[config.mk]
export PLATFORM = ihp-sg13g2
export DESIGN_NAME = booth_controller
export DESIGN_NICKNAME = d
export VERILOG_FILES = /design/src/rtl/booth_controller.sv
export SDC_FILE = /design/constraint.sdc
export NUM_CORES = 1
export LEC_CHECK = 0
export BUFFER_PORTS_ARGS = -buffer_cell sg13g2_buf_2
export CORE_AREA = 24 24 87 90
export DETAILED_ROUTE_END_ITERATION = 12
export DIE_AREA = 0 0 111 114
export PLACE_DENSITY = 0.45
export SLEW_MARGIN = 20
export SYNTH_ARGS = -nofsm -noshare
export SYNTH_HDL_FRONTEND = slang
export SYNTH_SLANG_ARGS = --single-unit
[constraint.sdc]
create_clock -name clk -period 0.8 [get_ports clk]
set_input_delay 0.16 -clock clk [delete_from_list [all_inputs] [get_ports clk]]
set_output_delay 0.16 -clock clk [all_outputs]
set_load 0.05 [all_outputs]
[src/rtl/booth_controller.sv]
// rtl/booth_controller.sv - radix-2 Booth multiplier sequencing FSM; BOOTH_ACK_EN adds a done/ack handshake
module booth_controller #(
    parameter int WIDTH = 6,
    parameter int CNT_W = $clog2(WIDTH) + 1
) (
    input  logic clk,
    input  logic rst_n,
    input  logic start,
`ifdef BOOTH_ACK_EN
    input  logic ack,
`endif
    input  logic X1,
    input  logic X0,
    output logic ld_X,
    output logic ld_Y,
    output logic ld_A,
    output logic ld_ff,
    output logic init_A,
    output logic init_ff,
    output logic add,
    output logic sub,
    output logic shift_x,
    output logic shift_a,
    output logic busy,
    output logic done
);

    typedef enum logic [2:0] {
        S_IDLE  = 3'd0,
        S_LOAD  = 3'd1,
        S_EVAL  = 3'd2,
        S_SHIFT = 3'd3,
        S_DONE  = 3'd4
    } state_t;

    state_t             state;
    state_t             state_nxt;
    logic   [CNT_W-1:0] cnt;
    logic               last_iter;

    // The final SHIFT is the one that completes iteration WIDTH-1.
    assign last_iter = (cnt == CNT_W'(WIDTH - 1));

    // State register; reset abandons any operation in flight.
    always_ff @(posedge clk or negedge rst_n) begin
        if (!rst_n) begin
            state <= S_IDLE;
        end else begin
            state <= state_nxt;
        end
    end

    // Iteration counter: cleared on LOAD, advanced once per SHIFT.
    always_ff @(posedge clk or negedge rst_n) begin
        if (!rst_n) begin
            cnt <= '0;
        end else if (state == S_LOAD) begin
            cnt <= '0;
        end else if (state == S_SHIFT) begin
            cnt <= cnt + CNT_W'(1);
        end
    end

    // Next-state and strobe decode; strobes depend on state, plus X1/X0 in EVAL.
    always_comb begin
        state_nxt = state;
        ld_X      = 1'b0;
        ld_Y      = 1'b0;
        ld_A      = 1'b0;
        ld_ff     = 1'b0;
        init_A    = 1'b0;
        init_ff   = 1'b0;
        add       = 1'b0;
        sub       = 1'b0;
        shift_x   = 1'b0;
        shift_a   = 1'b0;
        busy      = 1'b0;
        done      = 1'b0;
        case (state)
            S_IDLE: begin
                if (start) begin
                    state_nxt = S_LOAD;
                end
            end
            S_LOAD: begin
                ld_X      = 1'b1;
                ld_Y      = 1'b1;
                init_A    = 1'b1;
                init_ff   = 1'b1;
                busy      = 1'b1;
                state_nxt = S_EVAL;
            end
            S_EVAL: begin
                busy = 1'b1;
                case ({X1, X0})
                    2'b10: begin
                        sub  = 1'b1;
                        ld_A = 1'b1;
                    end
                    2'b01: begin
                        add  = 1'b1;
                        ld_A = 1'b1;
                    end
                    default: begin
                    end
                endcase
                state_nxt = S_SHIFT;
            end
            S_SHIFT: begin
                shift_a   = 1'b1;
                shift_x   = 1'b1;
                ld_ff     = 1'b1;
                busy      = 1'b1;
                state_nxt = last_iter ? S_DONE : S_EVAL;
            end
            S_DONE: begin
                done = 1'b1;
                busy = 1'b1;
`ifdef BOOTH_ACK_EN
                if (ack) begin
                    state_nxt = S_IDLE;
                end
`else
                state_nxt = S_IDLE;
`endif
            end
            default: begin
                state_nxt = S_IDLE;
            end
        endcase
    end

endmodule

==> results of run 1 <==
-- cells in the mapped netlist, drive strengths merged --
master,number
a21o,1
a21oi,1
a22oi,1
and2,4
buf,5
dfrbpq,7
inv,4
nand2,3
nand2b,3
nand3,3
nand4,1
nor2,7
nor2b,3
nor3,2
nor4,3
o21ai,1
or2,1
or4,1
xnor2,1
-- registers in the layout, indices dropped and copies added, names as in the netlist --
register,cells
state,3
cnt,4
-- cells by family after synthesis --
kind of cell | after synthesis | synth area share (%)
AO/OA/AOI/OAI | 4 | 5.485
XOR/XNOR | 1 | 1.909
buffers and inverters | 9 | 7.638
flip-flops | 7 | 45.11
AND/OR/NAND/NOR | 31 | 39.86
-- power by group through the flow --
| stage | clock [mW] | combinational, mW | sequential (mW) |
|---|---|---|---|
| after global placement | 0 | 1.01 | 0.792 |
| final | 0.164 | 1.42 | 0.794 |
| after floorplan | 0 | 0.775 | 0.786 |
| after global routing | 0.184 | 1.52 | 0.816 |
| after CTS | 0.171 | 1.38 | 0.787 |
| after detailed placement | 0 | 1.02 | 0.792 |
-- layer usage --
layer | routed length (microns) | vias up | track usage (%)
Metal4 | 0 | 0 | 0
Metal3 | 852 | 0 | 3.808
Metal5 | 0 | - | 0
Metal2 | 970 | 189 | 4.744
Metal1 | - | 240 | -
-- worst min-delay path, stage by stage --
cell	delay, ps
buf_2	60
nor2_1	60
nor3_1	40
-- worst max-delay path by stage --
stage                    startpoint  endpoint  cells after the start
2_1_floorplan  state[2]$_DFFE_PN0P_      ld_A                      3
3_5_place_dp   state[2]$_DFFE_PN0P_      ld_A                      4
4_1_cts        state[2]$_DFFE_PN0P_       add                      4
3_3_place_gp   state[2]$_DFFE_PN0P_      ld_A                      4
5_1_grt        state[2]$_DFFE_PN0P_       sub                      4
6_report       state[2]$_DFFE_PN0P_      ld_A                      4
-- final cells by class --
cell class / instances / share of cell area, %
clock inverters: 1 / 0.4237
clock buffers: 3 / 2.119
inverters: 4 / 1.695
flip-flops and latches: 7 / 27.12
repair buffers: 34 / 37.85
multi-input cells: 36 / 30.79
-- repair_timing --
item / in CTS / in global routing
setup buffers: 4 / 2
gates resized for setup: 30 / 8
hold buffers: 0 / 0
pin swaps: 4 / 8
endpoints found under the setup margin: 14 / 18
==> flow_metrics.env, run 1 <==
export IMPL_synthTopCellsByArea="dfrbpq_1, nor2_1, nor4_2, and2_1, buf_1"
export IMPL_area_delta_synth_final_pct=68.97
export IMPL_core_area_sq_um=3803
export IMPL_place_ws_ps=-76.17
export IMPL_power_internal_mw=1.459
export IMPL_drive_gt1_share_pct=51.76
export IMPL_slowest_delay_ps=190
export IMPL_multi_input_comb_area_sq_um=395.5
export IMPL_timing_reg2reg_worst_path_depth=6
export IMPL_wire_per_inst_microns=21.45
export IMPL_worst_slack_ps=-179.5
export IMPL_clk_latency_ps=150
export IMPL_nWellTaps=0
export IMPL_ios=17
export IMPL_antenna_found_initial=0
export IMPL_gr_total_overflow=0
export IMPL_yosysSeqAreaShare_pct=45.11
export IMPL_regToRegEndpoint="cnt[0]$_DFFE_PN0P_"
export IMPL_clk_pin_slew_ps=50
export IMPL_cp_end_kind="output port"
export IMPL_grt_max_degree=8
export IMPL_crit_required_ps=640
export IMPL_diodes=0
export IMPL_seqCellArea_sq_um=348.4
export IMPL_path_buf_inv=1
export IMPL_slew_viol_final=0
export IMPL_drv_fanout=0
export IMPL_htree_levels=1
export IMPL_p_per_area_nw_per_um2=1851
export IMPL_finalNetCount=91
export IMPL_status="finished, violations left"
export IMPL_p_leak_nw=167.8
export IMPL_grt_pass1_vias=445
export IMPL_hold_worst_slack_ps=189.3
export IMPL_syn_avg_cell_area_sq_um=14.62
export IMPL_mostFrequentLayoutCell="buf_2"
export IMPL_p_comb_share_pct=59.7
export IMPL_cts_buffers=3
export IMPL_clock_sinks=7
export IMPL_port_buffers=16
export IMPL_worst_slew_pin_slew_ps=136.6
export IMPL_drt_pass1_iterations=2
export IMPL_power_frac_clock_pct=6.9
export IMPL_fillers=259
export IMPL_p_sw_mw=0.9184
export IMPL_hold_depth=3
export IMPL_routed_wl_mm=1.823
export IMPL_finalCritPeriodShare_pct=122.4
export IMPL_path_cells="nand2b_2 > nor4_2 > or2_2 > buf_8"
export IMPL_via_count=429
export IMPL_p_sw_share_pct=38.63
export IMPL_drtIter0Drc=10
export IMPL_critical_path_peak_fanout=3
export IMPL_crit_family="simple AND/OR/NAND/NOR gates"
export IMPL_min_from="start"
export IMPL_drc=0
export IMPL_crit_slowest_cell="dfrbpq_2"
export IMPL_design_area_sq_um=1285
export IMPL_period_needed_ps=979.5
export IMPL_die_w_microns=111
export IMPL_ys_ff_latch=7
export IMPL_max_slew_margin_pct=94.55
export IMPL_violations="setup timing"
export IMPL_clockRootBuffer="buf_2"
export IMPL_fin_util_pct=33.78
export IMPL_hold_class="input pin to flop"
export IMPL_ant_nets=0
export IMPL_holdPathEnd="state[0]$_DFFE_PN0P_"
export IMPL_maxCapViolations=0
export IMPL_yosysTopAreaCell="dfrbpq_1"
export IMPL_gp_congestion=0.5364
export IMPL_start_util_pct=19.99
export IMPL_die_area_sq_um=12650
export IMPL_max_vdd_ir_drop_uv=7588
export IMPL_syn_inst=52
export IMPL_crit_arrival_ps=820
export IMPL_grt_usage_pct=2.112
export IMPL_power_frac_seq_pct=33.4
export IMPL_clockBufferDepth=2
export IMPL_r2r_start="state[2]$_DFFE_PN0P_"
export IMPL_row_count=16
export IMPL_cts_tree="done"
export IMPL_fin_tns_setup_ps=-1917
export IMPL_grt_first_pass_wirelength_mm=2.764
export IMPL_path_class="flop to output port"
export IMPL_finalPower_mw=2.378
export IMPL_skew_ps=0.1453
export IMPL_fmax_mhz=1021
export IMPL_fp_dieH_microns=114
export IMPL_dp_cells=75
export IMPL_yosysWarningCount=1
export IMPL_yosysTopAreaCellShare_pct=45.11
export IMPL_dp_hpwl_mm=1.382
export IMPL_dpl_cell_area_sq_um=968.9
export IMPL_r2r_slack_ps=-40
export IMPL_cp_start_kind="flop"
export IMPL_setup_violations=15
export IMPL_synth_fp_nets=57
export IMPL_vias_per_cell=5.047
export IMPL_rsz0062_at_grt="yes"
export IMPL_syn_area_sq_um=760.2
export IMPL_finalNonFillerCells=85
export IMPL_layout_common_cells="buf_2, buf_8, buf_1, inv_1"
export IMPL_final_hold_viol_count=0
export IMPL_synth_cell_types=21
(Power assumes the default switching activity.)
==> run 2: changes to the inputs <==
--- a/config.mk
+++ b/config.mk
@@ -10,6 +10,7 @@
 export DETAILED_ROUTE_END_ITERATION = 12
 export DIE_AREA = 0 0 111 114
 export PLACE_DENSITY = 0.45
+export SKIP_CTS_REPAIR_TIMING = 1
 export SLEW_MARGIN = 20
 export SYNTH_ARGS = -nofsm -noshare
 export SYNTH_HDL_FRONTEND = slang
==> run 2 against run 1 <==
First-iteration DRC count shrank 10%. Critical path depth is the same. Non-clock buffer count shrank 3. Clock skew is essentially flat. Clock power is essentially flat. Maximum frequency shrank 2.8%. Largest cell class unchanged. Cell count shrank 3.5%. The flow still finishes with violations (setup timing). Worst setup slack lost 28 ps. Sequential cell count is the same. Sequential power is essentially flat.
==> flow_metrics.env, run 2 (synthesis gave the netlist of run 1 again) <==
export IMPL_hold_depth=3
export IMPL_place_ws_ps=-76.17
export IMPL_die_area_sq_um=12650
export IMPL_gp_congestion=0.5364
export IMPL_drive_gt1_share_pct=46.34
export IMPL_nWellTaps=0
export IMPL_hold_class="input pin to flop"
export IMPL_cts_tree="done"
export IMPL_via_count=426
export IMPL_layout_common_cells="buf_2, buf_8, buf_1, inv_1"
export IMPL_port_buffers=16
export IMPL_mostFrequentLayoutCell="buf_2"
export IMPL_maxCapViolations=0
export IMPL_drt_pass1_iterations=3
export IMPL_htree_levels=1
export IMPL_violations="setup timing"
export IMPL_min_from="start"
export IMPL_multi_input_comb_area_sq_um=395.5
export IMPL_clockBufferDepth=2
export IMPL_path_class="flop to output port"
export IMPL_ios=17
export IMPL_antenna_found_initial=0
export IMPL_largest_reg_flops=4
export IMPL_fp_dieH_microns=114
export IMPL_row_count=16
export IMPL_design_area_sq_um=1228
export IMPL_finalPower_mw=2.344
export IMPL_crit_path_start="state[2]$_DFFE_PN0P_"
export IMPL_power_frac_clock_pct=6.9
export IMPL_grt_first_pass_wirelength_mm=2.527
export IMPL_dpl_cell_area_sq_um=968.9
export IMPL_cp_end_kind="output port"
export IMPL_worst_slew_pin_slew_ps=188.0
export IMPL_gr_total_overflow=0
export IMPL_core_area_sq_um=3803
export IMPL_slew_viol_final=0
export IMPL_timing_reg2reg_worst_path_depth=6
export IMPL_fin_tns_setup_ps=-2061
export IMPL_crit_arrival_ps=850
export IMPL_die_w_microns=111
export IMPL_power_frac_seq_pct=33.9
export IMPL_cp_start_kind="flop"
export IMPL_final_hold_viol_count=0
export IMPL_vias_per_cell=5.195
export IMPL_dp_hpwl_mm=1.382
export IMPL_drc=0
export IMPL_regToRegEndpoint="cnt[0]$_DFFE_PN0P_"
export IMPL_area_delta_synth_final_pct=61.58
export IMPL_reg_largest_list="cnt: 4 flops, state: 3 flops"
export IMPL_routed_wl_mm=1.733
export IMPL_r2r_slack_ps=-30
export IMPL_fmax_mhz=992.1
export IMPL_fillers=260
export IMPL_setup_violations=15
export IMPL_p_leak_nw=169.9
export IMPL_clk_pin_slew_ps=50
export IMPL_drtIter0Drc=9
export IMPL_crit_required_ps=640
export IMPL_critical_path_peak_fanout=4
export IMPL_wire_per_inst_microns=21.13
export IMPL_max_slew_margin_pct=92.50
export IMPL_worst_slack_ps=-208.0
export IMPL_grt_pass1_vias=427
export IMPL_finalNetCount=88
export IMPL_period_needed_ps=1008
export IMPL_cts_buffers=3
export IMPL_start_util_pct=19.99
export IMPL_p_per_area_nw_per_um2=1909
export IMPL_power_internal_mw=1.437
export IMPL_seqCellArea_sq_um=348.4
export IMPL_grt_usage_pct=1.931
export IMPL_skew_ps=0.2183
export IMPL_status="finished, violations left"
export IMPL_drv_fanout=0
export IMPL_ant_nets=0
export IMPL_r2r_start="state[2]$_DFFE_PN0P_"
export IMPL_finalCritPeriodShare_pct=126.0
export IMPL_rsz0062_at_grt="yes"
export IMPL_p_comb_share_pct=59.2
export IMPL_max_vdd_ir_drop_uv=6310
export IMPL_grt_max_degree=8
export IMPL_p_sw_share_pct=38.70
export IMPL_diodes=0
export IMPL_clockRootBuffer="buf_2"
export IMPL_clock_sinks=7
export IMPL_p_sw_mw=0.9074
export IMPL_largest_register="cnt"
export IMPL_fin_util_pct=32.30
export IMPL_holdPathEnd="state[0]$_DFFE_PN0P_"
export IMPL_clk_latency_ps=150
## run 2: final cells by class
class	count	share of cell area (%)
timing repair buffer	31	35.01
multi-input combinational	36	32.20
sequential	7	28.36
clock buffer	3	2.216
inverter	4	1.773
clock inverter	1	0.4431
## run 2: stage by stage
stage	std cells	hold WS, ps
3_5_place_dp	75	318.1
3_3_place_gp	75	320.1
4_1_cts	79	181.8
6_report	82	183.4
5_1_grt	82	188.3
2_1_floorplan	52	257.0
## run 2: power by group through the flow
| stage | combinational, mW | sequential, mW | clock, mW |
|---|---|---|---|
| after CTS | 1.02 | 0.785 | 0.171 |
| final | 1.39 | 0.794 | 0.163 |
| after global routing | 1.49 | 0.815 | 0.184 |
| after floorplan | 0.775 | 0.786 | 0 |
| after detailed placement | 1.02 | 0.792 | 0 |
| after global placement | 1.01 | 0.792 | 0 |
## run 2: per-layer routing
| metal | wire length, microns | up-vias | part of all wire (%) | global-route usage [%] |
|---|---|---|---|---|
| Metal5 | 0 | - | 0 | 0 |
| Metal4 | 0 | 0 | 0 | 0 |
| Metal3 | 846 | 0 | 49 | 3.751 |
| Metal2 | 886 | 193 | 51 | 3.972 |
| Metal1 | - | 233 | - | - |
## run 2: critical path: stages (launching register included)
cell      delay [ps]
dfrbpq_2         190
buf_1             70
nand2b_2         120
nor2_2           170
buf_8            140
## run 2: how the worst max path moves through the flow
stage,to,slack [ps]
2_1_floorplan,ld_A,-390
3_3_place_gp,ld_A,-40
3_5_place_dp,ld_A,-80
4_1_cts,ld_A,-260
5_1_grt,ld_Y,-260
6_report,ld_Y,-210
==> run 3: changes to the inputs <==
--- a/config.mk
+++ b/config.mk
@@ -9,6 +9,7 @@
 export CORE_AREA = 24 24 87 90
 export DETAILED_ROUTE_END_ITERATION = 12
 export DIE_AREA = 0 0 111 114
+export MAX_ROUTING_LAYER = Metal4
 export PLACE_DENSITY = 0.45
 export SKIP_CTS_REPAIR_TIMING = 1
 export SLEW_MARGIN = 20
==> run 3 against run 2 <==
The run still ends with setup timing unresolved. Non-clock buffer count unchanged. Hold slack improved by 1.4 ps. Clock power about the same. Global-route usage up 0.77 points. Worst setup slack got worse by 1.3 ps. Utilization is the same. Maximum frequency shrank 0.13%.
==> flow_metrics.env, run 3 (synthesis gave the netlist of run 1 again) <==
export IMPL_hold_depth=3
export IMPL_gr_total_overflow=0
export IMPL_status="finished, violations left"
export IMPL_drt_pass1_iterations=3
export IMPL_fillers=260
export IMPL_die_w_microns=111
export IMPL_grt_first_pass_wirelength_mm=2.534
export IMPL_power_internal_mw=1.437
export IMPL_ios=17
export IMPL_die_area_sq_um=12650
export IMPL_grt_max_degree=8
export IMPL_drc=0
export IMPL_start_util_pct=19.99
export IMPL_power_frac_clock_pct=6.9
export IMPL_violations="setup timing"
export IMPL_largest_reg_flops=4
export IMPL_grt_usage_pct=2.700
export IMPL_regToRegEndpoint="cnt[3]$_DFFE_PN0P_"
export IMPL_port_buffers=16
export IMPL_diodes=0
export IMPL_vias_per_cell=5.244
export IMPL_finalCritPeriodShare_pct=126.2
export IMPL_p_sw_share_pct=38.67
export IMPL_r2r_slack_ps=-30
export IMPL_worst_slew_pin_slew_ps=188.8
export IMPL_area_delta_synth_final_pct=61.58
export IMPL_r2r_start="state[2]$_DFFE_PN0P_"
export IMPL_path_class="flop to output port"
export IMPL_reg_largest_list="cnt: 4 flops, state: 3 flops"
export IMPL_period_needed_ps=1009
export IMPL_grt_pass1_vias=438
export IMPL_rsz0062_at_grt="yes"
export IMPL_p_comb_share_pct=59.3
export IMPL_max_slew_margin_pct=92.47
export IMPL_hold_worst_slack_ps=184.8
export IMPL_setup_violations=15
export IMPL_htree_levels=1
export IMPL_drive_gt1_share_pct=46.34
export IMPL_slew_viol_final=0
export IMPL_fmax_mhz=990.8
export IMPL_dp_hpwl_mm=1.382
export IMPL_clock_sinks=7
export IMPL_mostFrequentLayoutCell="buf_2"
export IMPL_p_per_area_nw_per_um2=1908
export IMPL_nWellTaps=0
export IMPL_holdPathEnd="state[0]$_DFFE_PN0P_"
export IMPL_min_from="start"
export IMPL_fin_tns_setup_ps=-2061
export IMPL_row_count=16
export IMPL_drtIter0Drc=10
export IMPL_crit_required_ps=640
export IMPL_clockBufferDepth=2
export IMPL_fp_dieH_microns=114
export IMPL_worst_slack_ps=-209.2
export IMPL_ant_nets=0
export IMPL_wire_per_inst_microns=21.10
export IMPL_cp_start_kind="flop"
export IMPL_final_hold_viol_count=0
export IMPL_cts_tree="done"
export IMPL_largest_register="cnt"
export IMPL_crit_arrival_ps=850
export IMPL_cts_buffers=3
export IMPL_clockRootBuffer="buf_2"
export IMPL_dp_cells=75
export IMPL_gp_congestion=0.6661
export IMPL_skew_ps=1.386
export IMPL_critical_path_peak_fanout=4
export IMPL_clk_pin_slew_ps=50
export IMPL_p_sw_mw=0.9060
export IMPL_power_frac_seq_pct=33.9
export IMPL_via_count=430
export IMPL_finalNetCount=88
export IMPL_core_area_sq_um=3803
export IMPL_hold_class="input pin to flop"
export IMPL_routed_wl_mm=1.730
export IMPL_p_leak_nw=169.9
export IMPL_drv_fanout=0
export IMPL_finalNonFillerCells=82
export IMPL_layout_common_cells="buf_2, buf_8, buf_1, inv_1"
export IMPL_maxCapViolations=0
export IMPL_clk_latency_ps=150
export IMPL_max_vdd_ir_drop_uv=6309
export IMPL_cp_end_kind="output port"
export IMPL_antenna_found_initial=0
export IMPL_timing_reg2reg_worst_path_depth=5
-- run 3: cell counts in the layout (fill, tap and decap cells not counted) --
No cell type changed its count.
-- run 3: area by class of cell --
type	instances	area (sq um)	area share [%]
multi-input combinational	36	395.5	32.20
clock inverter	1	5.443	0.4431
timing repair buffer	31	430.0	35.01
clock buffer	3	27.22	2.216
inverter	4	21.77	1.773
sequential	7	348.4	28.36
-- run 3: per-layer routing --
metal | global-route usage [%] | wire length, microns | up-vias
Metal2 | 3.972 | 880 | 197
Metal5 | - | 0 | -
Metal4 | 0 | 0 | 0
Metal3 | 3.751 | 850 | 0
Metal1 | - | - | 233
-- run 3: critical path, cell delays in order (launching register included) --
cell and delay (ps):
dfrbpq_2 190, buf_1 70, nand2b_2 120, nor2_2 170, buf_8 150
-- run 3: metrics by stage --
step	worst slack (ps)	power, mW	cell area, sq um	util [%]
after floorplan	-386.7	1.561	820.1	-
after global placement	-44.50	1.805	968.9	25.48
after detailed placement	-76.17	1.812	968.9	25.48
after CTS	-263.1	1.978	1002	26.34
after global routing	-264.3	2.487	1228	32.30
final	-209.2	2.343	1228	32.30
-- run 3: worst max path at each step --
stage                    startpoint  endpoint  slack, ps
2_1_floorplan  state[2]$_DFFE_PN0P_      ld_A       -390
3_3_place_gp   state[2]$_DFFE_PN0P_      ld_A        -40
3_5_place_dp   state[2]$_DFFE_PN0P_      ld_A        -80
4_1_cts        state[2]$_DFFE_PN0P_      ld_A       -260
5_1_grt        state[2]$_DFFE_PN0P_      ld_Y       -260
6_report       state[2]$_DFFE_PN0P_      ld_Y       -210
-- run 3: power by group through the flow --
stage | clock (mW) | sequential [mW] | combinational, mW
CTS | 0.171 | 0.785 | 1.02
global placement | 0 | 0.792 | 1.01
floorplan | 0 | 0.786 | 0.775
detailed placement | 0 | 0.792 | 1.02
global route | 0.184 | 0.815 | 1.49
finish | 0.161 | 0.793 | 1.39
